`src/rtl/mmio_uart_tx.sv`:
```
// Memory-mapped 8N1 UART transmitter: TXDATA store FIFO, STATUS register, sticky overflow flag.
// Defining UART_TX_PARITY_EN adds an even-parity bit after the data bits (11-bit frames).
module mmio_uart_tx #(
    parameter int CLKS_PER_BIT = 868,
    parameter int FIFO_DEPTH   = 4
) (
    input  logic        clk,
    input  logic        reset_i,
    input  logic        addr_i,
    input  logic [31:0] data_i,
    input  logic        we_i,
    output logic [31:0] data_o,
    output logic        tx_o,
    output logic        busy_o
);
    localparam int BW = $clog2(CLKS_PER_BIT);
    localparam int AW = $clog2(FIFO_DEPTH);
    localparam int CW = AW + 1;
    localparam logic [BW-1:0] BAUD_RELOAD = BW'(CLKS_PER_BIT - 1);
    localparam logic [CW-1:0] COUNT_FULL  = CW'(FIFO_DEPTH);

    typedef enum logic [2:0] {
        S_IDLE,
        S_START,
        S_DATA,
`ifdef UART_TX_PARITY_EN
        S_PARITY,
`endif
        S_STOP
    } state_t;

    state_t          state_q, state_d;
    logic [BW-1:0]   baud_q, baud_d;
    logic [2:0]      bit_q, bit_d;
    logic [AW-1:0]   wptr_q, wptr_d;
    logic [AW-1:0]   rptr_q, rptr_d;
    logic [CW-1:0]   count_q, count_d;
    logic            ovf_q, ovf_d;
    logic [7:0]      mem_q [FIFO_DEPTH];
    logic [7:0]      shift_q;

    logic            empty, full, push, pop;
    logic            store_tx, store_status;
    logic            unused_data;

    assign empty        = (count_q == '0);
    assign full         = (count_q == COUNT_FULL);
    assign store_tx     = we_i & ~addr_i;
    assign store_status = we_i & addr_i;
    // A pop in the same cycle frees a slot, so a store to a full FIFO still lands.
    assign push         = store_tx & (~full | pop);
    assign busy_o       = (state_q != S_IDLE) | ~empty;
    assign data_o       = addr_i ? {28'b0, ovf_q, busy_o, full, empty} : 32'h0;
    assign unused_data  = |data_i[31:8];

    always_comb begin
        state_d = state_q;
        baud_d  = baud_q;
        bit_d   = bit_q;
        pop     = 1'b0;
        tx_o    = 1'b1;
        case (state_q)
            S_IDLE: begin
                if (!empty) begin
                    pop     = 1'b1;
                    state_d = S_START;
                    baud_d  = BAUD_RELOAD;
                end
            end
            S_START: begin
                tx_o = 1'b0;
                if (baud_q == '0) begin
                    state_d = S_DATA;
                    baud_d  = BAUD_RELOAD;
                    bit_d   = 3'd0;
                end else begin
                    baud_d = baud_q - BW'(1);
                end
            end
            S_DATA: begin
                tx_o = shift_q[bit_q];
                if (baud_q == '0) begin
                    baud_d = BAUD_RELOAD;
                    if (bit_q == 3'd7) begin
`ifdef UART_TX_PARITY_EN
                        state_d = S_PARITY;
`else
                        state_d = S_STOP;
`endif
                    end else begin
                        bit_d = bit_q + 3'd1;
                    end
                end else begin
                    baud_d = baud_q - BW'(1);
                end
            end
`ifdef UART_TX_PARITY_EN
            S_PARITY: begin
                tx_o = ^shift_q;
                if (baud_q == '0) begin
                    state_d = S_STOP;
                    baud_d  = BAUD_RELOAD;
                end else begin
                    baud_d = baud_q - BW'(1);
                end
            end
`endif
            S_STOP: begin
                tx_o = 1'b1;
                if (baud_q == '0) begin
                    // Chain straight into the next start bit when data is waiting.
                    if (!empty) begin
                        pop     = 1'b1;
                        state_d = S_START;
                        baud_d  = BAUD_RELOAD;
                    end else begin
                        state_d = S_IDLE;
                    end
                end else begin
                    baud_d = baud_q - BW'(1);
                end
            end
            default: state_d = S_IDLE;
        endcase
    end

    always_comb begin
        wptr_d  = push ? wptr_q + AW'(1) : wptr_q;
        rptr_d  = pop  ? rptr_q + AW'(1) : rptr_q;
        count_d = count_q;
        case ({push, pop})
            2'b10:   count_d = count_q + CW'(1);
            2'b01:   count_d = count_q - CW'(1);
            default: count_d = count_q;
        endcase
        ovf_d = ovf_q;
        if (store_status) begin
            ovf_d = 1'b0;
        end else if (store_tx && full && !pop) begin
            ovf_d = 1'b1;
        end
    end

    always_ff @(posedge clk or negedge reset_i) begin
        if (!reset_i) begin
            state_q <= S_IDLE;
            baud_q  <= '0;
            bit_q   <= 3'd0;
            wptr_q  <= '0;
            rptr_q  <= '0;
            count_q <= '0;
            ovf_q   <= 1'b0;
        end else begin
            state_q <= state_d;
            baud_q  <= baud_d;
            bit_q   <= bit_d;
            wptr_q  <= wptr_d;
            rptr_q  <= rptr_d;
            count_q <= count_d;
            ovf_q   <= ovf_d;
        end
    end

    // Payload storage carries no reset; control state alone decides what is valid.
    always_ff @(posedge clk) begin
        if (push) begin
            mem_q[wptr_q] <= data_i[7:0];
        end
        if (pop) begin
            shift_q <= mem_q[rptr_q];
        end
    end
endmodule

```
`config.mk`:
```
export PLATFORM = asap7
export DESIGN_NAME = mmio_uart_tx
export DESIGN_NICKNAME = d
export VERILOG_FILES = /design/src/rtl/mmio_uart_tx.sv
export SDC_FILE = /design/constraint.sdc
export NUM_CORES = 1
export LEC_CHECK = 0
export ABC_AREA = 1
export ABC_CLOCK_PERIOD_IN_PS = 352
export BUFFER_PORTS_ARGS = -buffer_cell BUFx2_ASAP7_75t_R
export CELL_PAD_IN_SITES_DETAIL_PLACEMENT = 1
export CELL_PAD_IN_SITES_GLOBAL_PLACEMENT = 1
export CORE_ASPECT_RATIO = 1.25
export CORE_MARGIN = 2
export CORE_UTILIZATION = 46
export CORNER = BC
export CTS_BUF_LIST = BUFx4_ASAP7_75t_R BUFx8_ASAP7_75t_R
export DETAILED_ROUTE_END_ITERATION = 10
export GPL_TIMING_DRIVEN = 1
export PLACE_DENSITY_LB_ADDON = 0.1
export SYNTH_ARGS = -nofsm -noshare
export SYNTH_HDL_FRONTEND = slang
export SYNTH_SLANG_ARGS = --single-unit
```
`constraint.sdc`:
```
# times in ps, capacitances in fF
create_clock -name clk -period 352 [get_ports clk]
set_clock_uncertainty 5 [all_clocks]
set_input_delay 17.6 -clock clk [delete_from_list [all_inputs] [get_ports clk]]
set_output_delay 17.6 -clock clk [all_outputs]
set_load 3 [all_outputs]
```
* Yosys cells after proc, flatten, opt, wreduce, memory -nomap -nowiden
Memories as Yosys holds them, arrays and structs flattened. A register that Yosys moved wholly into a read port is not among the register bits. Cells that the tools add are included.
Operators by class: muxes and demuxes 27, magnitude comparators 1, equality and inequality tests 13, add/sub/neg operators 6, reduce and logical (&&, ||, !) cells 14, bitwise logic cells 8
Operators with widths (number):
- 10-bit two-way mux | 3
- 10-bit one-hot mux with 3 select lines | 1
- 3-bit two-way mux | 8
- 2-bit inequality test, second input constant | 6
- 3-bit one-hot mux with 2 select lines | 2
- 3-bit one-hot mux with 4 select lines | 1
- 10-bit zero test | 1
- 10-bit by 1-bit subtractor with 10-bit output, second input constant | 1
- 1-bit two-way mux | 8
- 3-bit by 1-bit adder with 3-bit output, second input constant | 2
- 3-bit by 2-bit == test with 1-bit output, second input constant | 2
- 3-bit == test, second input constant | 2
- 3-bit zero test | 2
- 2-bit nonzero test | 3
- 3-bit nonzero test | 2
- 5-bit AND reduction | 1
- 2-bit by 1-bit adder with 2-bit output, second input constant | 2
- 3-bit by 4-bit less-than comparator with 1-bit output, second input constant | 1
- 4-bit two-way mux | 1
- 1-bit one-hot mux with 2 select lines | 2
- 4-bit AND reduction | 1
- 1-bit AND | 3
- 1-bit binary-select mux with 3-bit select | 1
- 3-bit by 1-bit == test with 1-bit output, second input constant | 1
- 8 further kinds | 12
Storage, ports and cells: memories kept 1, register bits after elaboration 24, bits of input ports 36, RAM bits 32, logic and storage cells 77
Memories:
- mem_q | depth 4, width 8, rd ports 1, clocked after Yosys merged registers in 1, write ports 1, RTL line 39 | logic [7:0] mem_q [FIFO_DEPTH];

* Logic depth before layout (Yosys ltp)
Gate-level depths: netlist of run 1.
depth in word-level cells 8, depth in mapped cells 11, gate-level depth less buffers 10

* Least setup slack after synthesis of run 1
No wires, ideal clock.
path kind reg2reg, start point register baud_q[0], end point memory mem_q[1][0], slack 98.7 ps, setup time 15.4 ps, data arrival time 232.9 ps, period minus slack after synthesis 253.3 ps, path buffers 1, cell stages (with the launch flop) 11, required time 331.6 ps, path through DFFASRHQNx1 > NAND2x2 > NOR2x2 > NAND3x2 > AOI21x1 > NOR2x2 > NOR2x2 > BUFx6f > NAND2x2 > NOR2x1 > NOR2x1
Between the ends: longest elaborated chain between the ends 7
Ends and longest elaborated chain:
- start: declaration | RTL line 33 | logic [BW-1:0] baud_q, baud_d;
- start signal: assignment | RTL line 155 | baud_q <= baud_d;
- 10-bit zero test | RTL line 110 | if (baud_q == '0) begin
- 1-bit two-way mux | RTL line 110
- 1-bit one-hot mux with 2 select lines | RTL line 62 | case (state_q)
- 1-bit bitwise OR | RTL line 51 | assign push = store_tx & (~full | pop);
- 1-bit AND | RTL line 51
- 1-bit two-way mux | RTL line 166 | if (push) begin
- 1-bit two-way mux (not written as such) | RTL line 167 | mem_q[wptr_q] <= data_i[7:0];
- end: declaration | RTL line 39
No other way between the ends.

* Worst setup path in the final report of run 1
start point register state_q[1], end point memory mem_q[2][3]
Between the ends: longest elaborated chain between the ends 6
Ends and longest elaborated chain:
- start: declaration | RTL line 32 | state_t state_q, state_d;
- start signal: assignment | RTL line 154 | state_q <= state_d;
- 3-bit by 2-bit == test with 1-bit output or 3-bit zero test (tied branches) | RTL line 62
- 1-bit one-hot mux with 2 select lines * | RTL line 62
- 1-bit bitwise OR * | RTL line 51
- 1-bit AND * | RTL line 51
- 1-bit two-way mux * | RTL line 166
- 1-bit two-way mux (not written as such) * | RTL line 167
Every way passes the cells marked *; elsewhere a longest branch is shown, timed or not.

==> results of run 1 <==
## critical path, stage by stage (launching register included)
cell and delay [ps]:
DFFASRHQNx1 60, AND2x4 26, INVx2 13, NAND2x2 14
NAND2x1 14, AOI21x1 15, NOR2x2 14, NOR2x2 31
NAND2x1 56, NOR2x1 17, NOR2x1 9
## per-layer routing
metal	global-route usage	vias to the layer above
M7	0	-
M6	0	0
M5	0.01782	0
M4	0.01905	40
M3	0.1303	103
M2	0.1119	1859
M1	-	1432
## metrics by stage
step | setup WS (ps) | std cells | hold slack (ps)
2_1_floorplan | 98.68 | 492 | -4.304
3_3_place_gp | 58.44 | 559 | 24.86
3_5_place_dp | 56.38 | 559 | 25.15
4_1_cts | 58.49 | 597 | 0.1278
5_1_grt | 41.56 | 597 | 1.507
6_report | 58.93 | 597 | 0.1222
## final timing paths
path                       startpoint  cells past startpoint     endpoint  slack, ps
min reg2reg                 baud_q[3]                      1    baud_q[3]         38
min                           reset_i                      3        ovf_q        0.1
max in group asynchronous     reset_i                      3     bit_q[0]        324
max                        state_q[1]                     10  mem_q[2][3]         59
max reg2reg                state_q[1]                     10  mem_q[2][3]         59
min in group clk               addr_i                      4        ovf_q          3
## power breakdown
group	leakage, nW	total (mW)	switching, mW	internal, mW
Clock	1.21	0.197	0.0951	0.102
Sequential	8.67	0.449	0.0501	0.399
Combinational	21.6	0.393	0.239	0.154
## Yosys cell counts
library cell	number	share of area
NOR2x1	106	0.17
INVx1	58	0.047
AO21x1	43	0.069
DFFHQNx1	40	0.21
AOI21x1	38	0.082
BUFx2	37	0.050
NAND2x1	25	0.040
DFFASRHQNx1	23	0.16
AND2x2	11	0.018
OAI21x1	9	0.019
XOR2x2	7	0.021
NAND2x2	5	0.013
OA21x2	5	0.0094
AND3x1	4	0.0064
BUFx6f	4	0.011
NAND3x1	3	0.0089
NOR2x2	3	0.0081
OAI22x1	3	0.0081
AO221x1	2	0.0054
AO32x1	2	0.0043
INVx2	2	0.0021
OR4x1	2	0.0038
AND2x4	1	0.0027
AND4x1	1	0.0019
AO22x1	1	0.0024
AOI221x1	1	0.0038
AOI22x1	1	0.0027
BUFx5	1	0.0021
NAND3x2	1	0.0054
OR2x2	1	0.0016
TIEHIx1	1	0.00081
TIELOx1	1	0.00081
XNOR2x2	1	0.0030
## cell families (layout without fill, tap and decap cells)
family,after synthesis,in the layout
xor gates and xnor gates,8,8
buffers and inverters,102,119
AOI/OAI and AO/OA,105,105
and+or+nand+nor,163,163
DFF,63,63
other,2,51
## area by class of cell
cell class              instances  share of cell area
multi-input cells             276              0.4593
flip-flops and latches         63              0.3376
inverters                      60             0.04395
well taps                      88             0.04250
tie cells                      51             0.03695
clock buffers                  14             0.02487
repair buffers                 43             0.05289
clock inverters                 2            0.001932
## flip-flops by register name (all words and copies together), names as in the netlist
name and flops:
mem_q 32, ovf_q 1, shift_q 8, bit_q 3, rptr_q 2, state_q 2, wptr_q 2, baud_q 10
count_q 3
## repair_timing
action / CTS / global route
setup buffers: 0 / 0
hold buffers: 22 / 0
endpoints found under the hold margin: 56 / 0
gates resized for setup: 0 / 0
==> metrics.yaml, run 1 <==
final_layout:
  area_growth_pct: 11.29
  most-common-layout-cells: "NOR2x1 (106), INVx1 (58), AO21x1 (43)"
  diodes: 0
  finalNetCount: 540
  fin_area_um2: 60.38
  final_common_cell: "NOR2x1"
  drive_gt1_frac: 0.1886
  multi_input_area_um2: 27.73
  final_util: 0.5287
  seq_area_um2: 20.38
  fill_cells: 861
drt:
  wl_per_cell_um: 1.688
  drtPass1Iterations: 4
  drt-m2-wl_um: 369
  dr.max_layer_used: "M5"
  num_vias: 3434
  final_antenna_net_count: 0
  route.m3.wl_um: 552
  remaining_drc_errors: 0
  viasPerCell: 5.752
  drtIter0Drc: 32
  routed_wl_um: 1008
  wl_m4_um: 50
clock_network:
  clk_pin_slew_ps: 16
  cts.path.max_buffers: 2
  cts.sinks: 63
  cts_inserted_buffers: 9
  insertion_delay_ps: 46
  cts_tree: "built"
  htreeDepth: 3
  cts_root_buffer: "BUFx4"
logic_synthesis:
  synth_fa_ha_area_frac: 0
  synth_xor_area_frac: 0.02365
  syn-cell-area_um2: 54.25
  synth_compound_area_frac: 0.2064
  yosysWarnings: 1
  ys_seq_area_frac: 0.3757
  synth_seq_cells: 63
  synthSimpleGateAreaFrac: 0.2811
  avgSynthCellArea_um2: 0.1225
  synth_comb_area_leader: "simple AND/OR/NAND/NOR gates"
  synth_cell_type_count: 33
  synthCells: 443
sta:
  finalHoldViolCount: 0
  tightest_slew_ps: 103.9
  max_slew_margin: 0.6752
  setup_viol: 0
  fmax_mhz: 3412
  finalCritPeriodShare: 0.8326
  rsz0062_at_grt: "no"
  drv_slew: 0
  min_period_ps: 293.1
  tns_ps: 0
grt:
  grt_pass1_wl_um: 1696
  grtUsageTotal: 0.05806
  grt_pass1_vias: 3519
  grt_max_degree: 34
  overflow: 0
worst_hold_path:
  hold_path_class: "input pin to asynchronous set/reset pin"
die:
  die_y_um: 16.14
  core_um2: 114.2
  pin_count: 70
  die_x_um: 13.71
  rows: 44
  start_util: 0.4751
  die-area_um2: 221.3
power_and_ir_drop:
  leakagePower_nw: 31.48
  ir_drop_mv: 3.197
  power_mw: 1.039
  p_per_area_nw_per_um2: 17210
critical_path:
  start_kind: "flop"
  worstPathArrival_ps: 324
  endpoint_kind: "flop"
  cp_max_fo: 15
  worstPathRequired_ps: 383
  criticalPathCategory: "flop to flop"
run:
  cap_violations: 0
placement:
  globalplace.congestion: 0.5350
  portBuffers: 17
  dp_hpwl_um: 749
  place_area_um2: 57.15
run_status:
  outcome: "finished, final reports clean"
(Power assumes the default switching activity.)
==> run 2, diff against run 1 <==
Settings changed: ABC_CLOCK_PERIOD_IN_PS 352 to 270.
Clock period 352 ps to 270 ps, I/O delays scaled along.
==> run 2 against run 1 <==
  * Clock power increased by 25%
  * Critical path depth unchanged
  * Register-to-register slack got worse by 40 ps
  * Critical path type unchanged
  * First-iteration DRC count decreased by 28%
  * Power increased by 31%
  * Clock-buffer cell count decreased by 4
==> metrics.yaml, run 2 (synthesis gave the netlist of run 1 again) <==
run_status:
  outcome: "finished, final reports clean"
clock_network:
  cts.path.max_buffers: 2  # unchanged
  cts_setup_buffers: 0  # unchanged
  cts_inserted_buffers: 9  # unchanged
  cts.sinks: 63  # unchanged
  postCtsHoldBufs: 24  # +9.1%
  insertion_delay_ps: 47  # about the same
  ctsResizeCount: 0  # unchanged
  htreeDepth: 3  # unchanged
  cts_tree: "built"
  cts_root_buffer: "BUFx4"
  clk_pin_slew_ps: 18  # +2 ps
drt:
  wl_m4_um: 43  # -14%
  remaining_drc_errors: 0  # unchanged
  routed_wl_um: 1026  # +1.8%
  drtIter0Drc: 23  # -28%
  num_vias: 3524  # +2.6%
  wl_per_cell_um: 1.688  # about the same
  drt-m2-wl_um: 388  # +5.1%
  route.m3.wl_um: 557  # +0.91%
  final_antenna_net_count: 0  # unchanged
  drtPass1Iterations: 3  # -1
  viasPerCell: 5.796  # +0.76%
final_layout:
  diodes: 0  # unchanged
  largest_register: "mem_q"
  drive_gt1_frac: 0.2058  # +0.01716
  multi_input_area_um2: 27.73  # unchanged
  largest_register_ffs: 32  # unchanged
  seq_area_um2: 20.38  # unchanged
  fin_area_um2: 61.34  # +1.6%
  area_growth_pct: 13.06
  finalNetCount: 551  # +2.0%
  top_regs: "mem_q x32, baud_q x10, shift_q x8"
  fill_cells: 896  # +4.1%
  final_common_cell: "NOR2x1"
  most-common-layout-cells: "NOR2x1 (106), INVx1 (58), AO21x1 (43)"
die:
  die_x_um: 13.71  # unchanged
  die_y_um: 16.14  # unchanged
  core_um2: 114.2  # unchanged
  pin_count: 70  # unchanged
  start_util: 0.4751  # unchanged
  die-area_um2: 221.3  # unchanged
  rows: 44  # unchanged
run:
  cap_violations: 0  # unchanged
critical_path:
  max_stage_delay_ps: 55  # -5 ps
  timing.rr.start: "baud_q[1]"
  reg2reg_to: "mem_q[3][2]"
  worstPathArrival_ps: 285  # -39 ps
  reg2reg_slack_ps: 19  # -40 ps
  path_common_cell: "NOR2x2"
  r2r_cells: 10  # unchanged
  cp_cell_sequence: "NAND2x2, NOR2x2, NAND3x2, AOI21x1, NOR2x2, NOR2x2, BUFx3, NAND2x2, NOR2x1, NOR2x1"
  cp_max_fo: 8  # -7
  critPathBufInv: 1  # unchanged
  criticalPathCategory: "flop to flop"
  cpMaxStageDelayCell: "DFFASRHQNx1"
  worstPathRequired_ps: 304  # -79 ps
  endpoint_kind: "flop"
  start_kind: "flop"
  crit_family: "simple AND/OR/NAND/NOR gates"
worst_hold_path:
  hold_path_class: "input pin to flop"
  whs_endpoint: "mem_q[2][1]"
  worstHoldPathCells: 5
  hold_start: "data_i[1]"
placement:
  dp_hpwl_um: 764.4  # +2.1%
  portBuffers: 17  # unchanged
  globalplace.congestion: 0.5267  # -1.6%
  place_area_um2: 58.06  # +1.6%
sta:
  tightest_slew_ps: 94.17  # -9.758 ps
  min_period_ps: 250.9  # -42.14 ps
  finalCritPeriodShare: 0.9294  # +0.09679
  setup_viol: 0  # unchanged
  max_slew_margin: 0.7057  # +0.03049
  drv_slew: 0  # unchanged
  finalHoldViolCount: 0  # unchanged
  rsz0062_at_grt: "no"
  tns_ps: 0  # unchanged
  fmax_mhz: 3985  # +17%
power_and_ir_drop:
  ir_drop_mv: 4.739  # +48%
  p_per_area_nw_per_um2: 22190  # +29%
  leakagePower_nw: 32.52  # +3.3%
grt:
  grt_pass1_wl_um: 1691  # -0.29%
  overflow: 0  # unchanged
  grtUsageTotal: 0.05822  # +0.0001661
  grt_max_degree: 34  # unchanged
  grt_pass1_vias: 3625  # +3.0%
-- run 2: metal layers --
metal	track usage	part of all wire	vias to the layer above
M2	0.1116	0.38	1936
M6	0	0	0
M1	-	-	1454
M3	0.1310	0.54	90
M5	0.01854	0.035	0
M7	0	0	-
M4	0.01870	0.042	44
-- run 2: power breakdown --
group / switching, mW / internal [mW]
logic: 0.316 / 0.213
registers: 0.0656 / 0.519
clock network: 0.141 / 0.107
total: 0.522 / 0.839
-- run 2: per-stage QoR --
stage                 util  cells  hold slack, ps  power, mW  worst slack, ps
global placement    0.5084    568           20.90      1.111            16.14
finish              0.5372    608           2.812      1.361            19.07
detailed placement  0.5084    568           21.29      1.120            15.12
CTS                 0.5372    608           1.616      1.369            17.75
floorplan                -    492          -8.404      1.068            16.68
global route        0.5372    608          0.3126      1.411            5.538
-- run 2: worst reg2reg max path: stages, from the launching register on --
cell and delay [ps]:
DFFASRHQNx1 55, NAND2x2 20, NOR2x2 21, NAND3x2 21, AOI21x1 16, NOR2x2 14
NOR2x2 16, BUFx3 26, NAND2x2 24, NOR2x1 17, NOR2x1 8
-- run 2: layout make-up --
cell class	instances	area share
well taps	88	0.04184
clock buffers	10	0.01783
repair buffers	54	0.06917
flip-flops and latches	63	0.3323
multi-input cells	276	0.4521
tie cells	51	0.03637
inverters	60	0.04326
clock inverters	6	0.007131
-- run 2: worst max-delay path by stage --
stage | start | to | slack (ps) | cells after the start
floorplan | baud_q[0] | mem_q[1][0] | 17 | 10
global placement | baud_q[1] | mem_q[3][1] | 16 | 10
detailed placement | baud_q[1] | mem_q[3][2] | 15 | 10
CTS | baud_q[1] | mem_q[3][0] | 18 | 10
global route | baud_q[1] | mem_q[3][2] | 6 | 10
finish | baud_q[1] | mem_q[3][2] | 19 | 10
==> run 3, diff against run 2 <==
Settings changed: BUFFER_PORTS_ARGS -buffer_cell BUFx2_ASAP7_75t_R to not set, CORE_UTILIZATION 46 to 51, DONT_BUFFER_PORTS set to 1.
==> run 3 against run 2 <==
  * Sequential share of layout area is 0.15 points higher
  * Largest cell class unchanged
  * Core utilization is 5.3 points higher
  * Fmax is 1.6% lower
  * Clock power is 4% lower
==> metrics.yaml, run 3 (synthesis gave the netlist of run 1 again) <==
grt:
  grt_max_degree: 34  # unchanged
  overflow: 0  # unchanged
  grtUsageTotal: 0.06361  # +0.005393
  grt_pass1_wl_um: 1711  # +1.2%
  grt_pass1_vias: 3564  # -1.7%
drt:
  final_antenna_net_count: 0  # unchanged
  wl_per_cell_um: 1.750  # +3.7%
  num_vias: 3554  # +0.85%
  routed_wl_um: 1052  # +2.5%
  drtPass1Iterations: 4  # +1
  route.m3.wl_um: 587  # +5.4%
  drt-m2-wl_um: 370  # -4.6%
  remaining_drc_errors: 0  # unchanged
  viasPerCell: 5.913  # +2.0%
  wl_m4_um: 52  # +21%
  drtIter0Drc: 75  # +230%
critical_path:
  r2r_cells: 11  # +1
  crit_family: "simple AND/OR/NAND/NOR gates"
  cp_cell_sequence: "NAND2x1, NOR2x1, NAND3x2, AOI21x1, NOR2x2, NOR2x2, BUFx4f, NAND2x2, BUFx6f, NOR2x1, NOR2x1"
  endpoint_kind: "flop"
  start_kind: "flop"
  cp_max_fo: 10  # +2
  critPathBufInv: 2  # +1
  crit_cells: 11  # +1
  path_common_cell: "NOR2x1"
  worstPathRequired_ps: 302  # -2 ps
  criticalPathCategory: "flop to flop"
  max_stage_delay_ps: 53  # -2 ps
  cpMaxStageDelayCell: "DFFASRHQNx1"
  worstPathArrival_ps: 287  # +3 ps
placement:
  globalplace.congestion: 0.5522  # +4.8%
  dp_hpwl_um: 759  # -0.71%
  portBuffers: 0  # -17
die:
  start_util: 0.5242  # +0.04913
  rows: 42  # -4.5%
  core_um2: 103.5  # -9.4%
  die-area_um2: 205.4  # -7.2%
  die_y_um: 15.53  # -3.8%
  pin_count: 70  # unchanged
  die_x_um: 13.23  # -3.6%
clock_network:
  cts_inserted_buffers: 9  # unchanged
  cts_root_buffer: "BUFx4"
  insertion_delay_ps: 46  # about the same
  cts.sinks: 63  # unchanged
  cts_tree: "built"
  cts.path.max_buffers: 2  # unchanged
  clk_pin_slew_ps: 16  # -2 ps
  htreeDepth: 3  # unchanged
final_layout:
  area_growth_pct: 12.55
  largest_register: "mem_q"
  top_regs: "mem_q x32, baud_q x10, shift_q x8"
  drive_gt1_frac: 0.2012  # -0.004609
  finalNetCount: 548  # -0.54%
  largest_register_ffs: 32  # unchanged
  final_common_cell: "NOR2x1"
  most-common-layout-cells: "NOR2x1 (106), INVx1 (59), AO21x1 (43)"
  diodes: 0  # unchanged
sta:
  finalHoldViolCount: 0  # unchanged
  tns_ps: 0  # unchanged
  fmax_mhz: 3920  # -1.6%
  setup_viol: 0  # unchanged
  rsz0062_at_grt: "no"
  finalCritPeriodShare: 0.9449  # +0.01552
  min_period_ps: 255.1  # +4.190 ps
  drv_slew: 0  # unchanged
  max_slew_margin: 0.7029  # -0.002787
  tightest_slew_ps: 95.06  # +0.8917 ps
worst_hold_path:
  worstHoldPathCells: 5  # unchanged
  hold_path_class: "input pin to flop"
run:
  cap_violations: 0  # unchanged
power_and_ir_drop:
  clkPwrFrac: 0.176  # -0.006
  ir_drop_mv: 6.252  # +32%
  p_switching_mw: 0.5053  # -3.2%
  power_frac_seq: 0.431  # about the same
  intPower_mw: 0.8514  # +1.5%
  leakagePower_nw: 32.50  # about the same
  p_sw_frac: 0.3724  # -0.01111
  p_per_area_nw_per_um2: 22220  # +0.12%
  pwr-share-comb: 0.393  # +0.005
  power_mw: 1.357  # -0.33%
run_status:
  outcome: "finished, final reports clean"
-- run 3: changes by cell type in the layout (fill, tap and decap cells not counted) --
cell and change:
BUFx4 +4, NAND2x1 -1, INVx1 +1, INVx2 +1
BUFx4f +1, BUFx8 -1, INVx4 -1, INVx3 -4
BUFx2 -4, NAND2x2 +1
-- run 3: metrics by stage --
stage	util	std cells	hold slack [ps]	instance area, µm²	worst slack, ps
final	0.5900	601	4.077	61.06	14.88
after detailed placement	0.5440	543	-7.596	56.29	5.883
after floorplan	-	492	-8.404	56.40	16.68
after global placement	0.5440	543	-7.487	56.29	9.418
after CTS	0.5844	596	2.288	60.48	2.993
after global routing	0.5900	601	2.119	61.06	4.419
-- run 3: power by group through the flow --
stage,logic [mW],registers [mW],clock network (mW)
6_report,0.533,0.585,0.238
5_1_grt,0.562,0.592,0.251
4_1_cts,0.529,0.586,0.242
3_5_place_dp,0.504,0.598,0
3_3_place_gp,0.497,0.596,0
2_1_floorplan,0.482,0.586,0
-- run 3: layout make-up --
class	instances	area [µm²]
fillers	814	42.43
multi-input cells	276	27.79
tie cells	51	2.231
inverters	60	2.654
flip-flops and latches	63	20.38
well taps	84	2.449
clock inverters	3	0.1604
clock buffers	13	1.327
repair buffers	51	4.068
-- run 3: timing repair --
action / CTS / global route
endpoints found under the hold margin: 58 / 0
setup buffers: 0 / 5
gates resized for setup: 0 / 2
setup endpoints to repair: 0 / 10
hold buffers: 37 / 0
-- run 3: worst paths after layout --
path                                 from          end  slack (ps)
worst max-delay path            baud_q[6]  mem_q[1][3]          15
worst min-delay path            data_i[7]  mem_q[0][7]           4
worst max register to register  baud_q[6]  mem_q[1][3]          15
worst min register to register  baud_q[3]    baud_q[3]          37
max in group asynchronous         reset_i    rptr_q[0]         233
min in group asynchronous         reset_i     bit_q[2]           6
-- run 3: metal layers --
metal / global-route usage / part of all wire / vias to the layer above
M1: - / - / 1448
M6: 0 / 0 / 0
M4: 0.01953 / 0.049 / 46
M5: 0.02301 / 0.040 / 0
M2: 0.1151 / 0.35 / 1961
M3: 0.1481 / 0.56 / 99
M7: 0 / 0 / -
-- run 3: worst register-to-register path, delay by kind of cell, from the launching register on --
family                 cells  stage delay, ps
AND/OR/NAND/NOR            8             129
flip-flops                 1              53
AO/OA/AOI/OAI              1              17
buffers and inverters      2              43
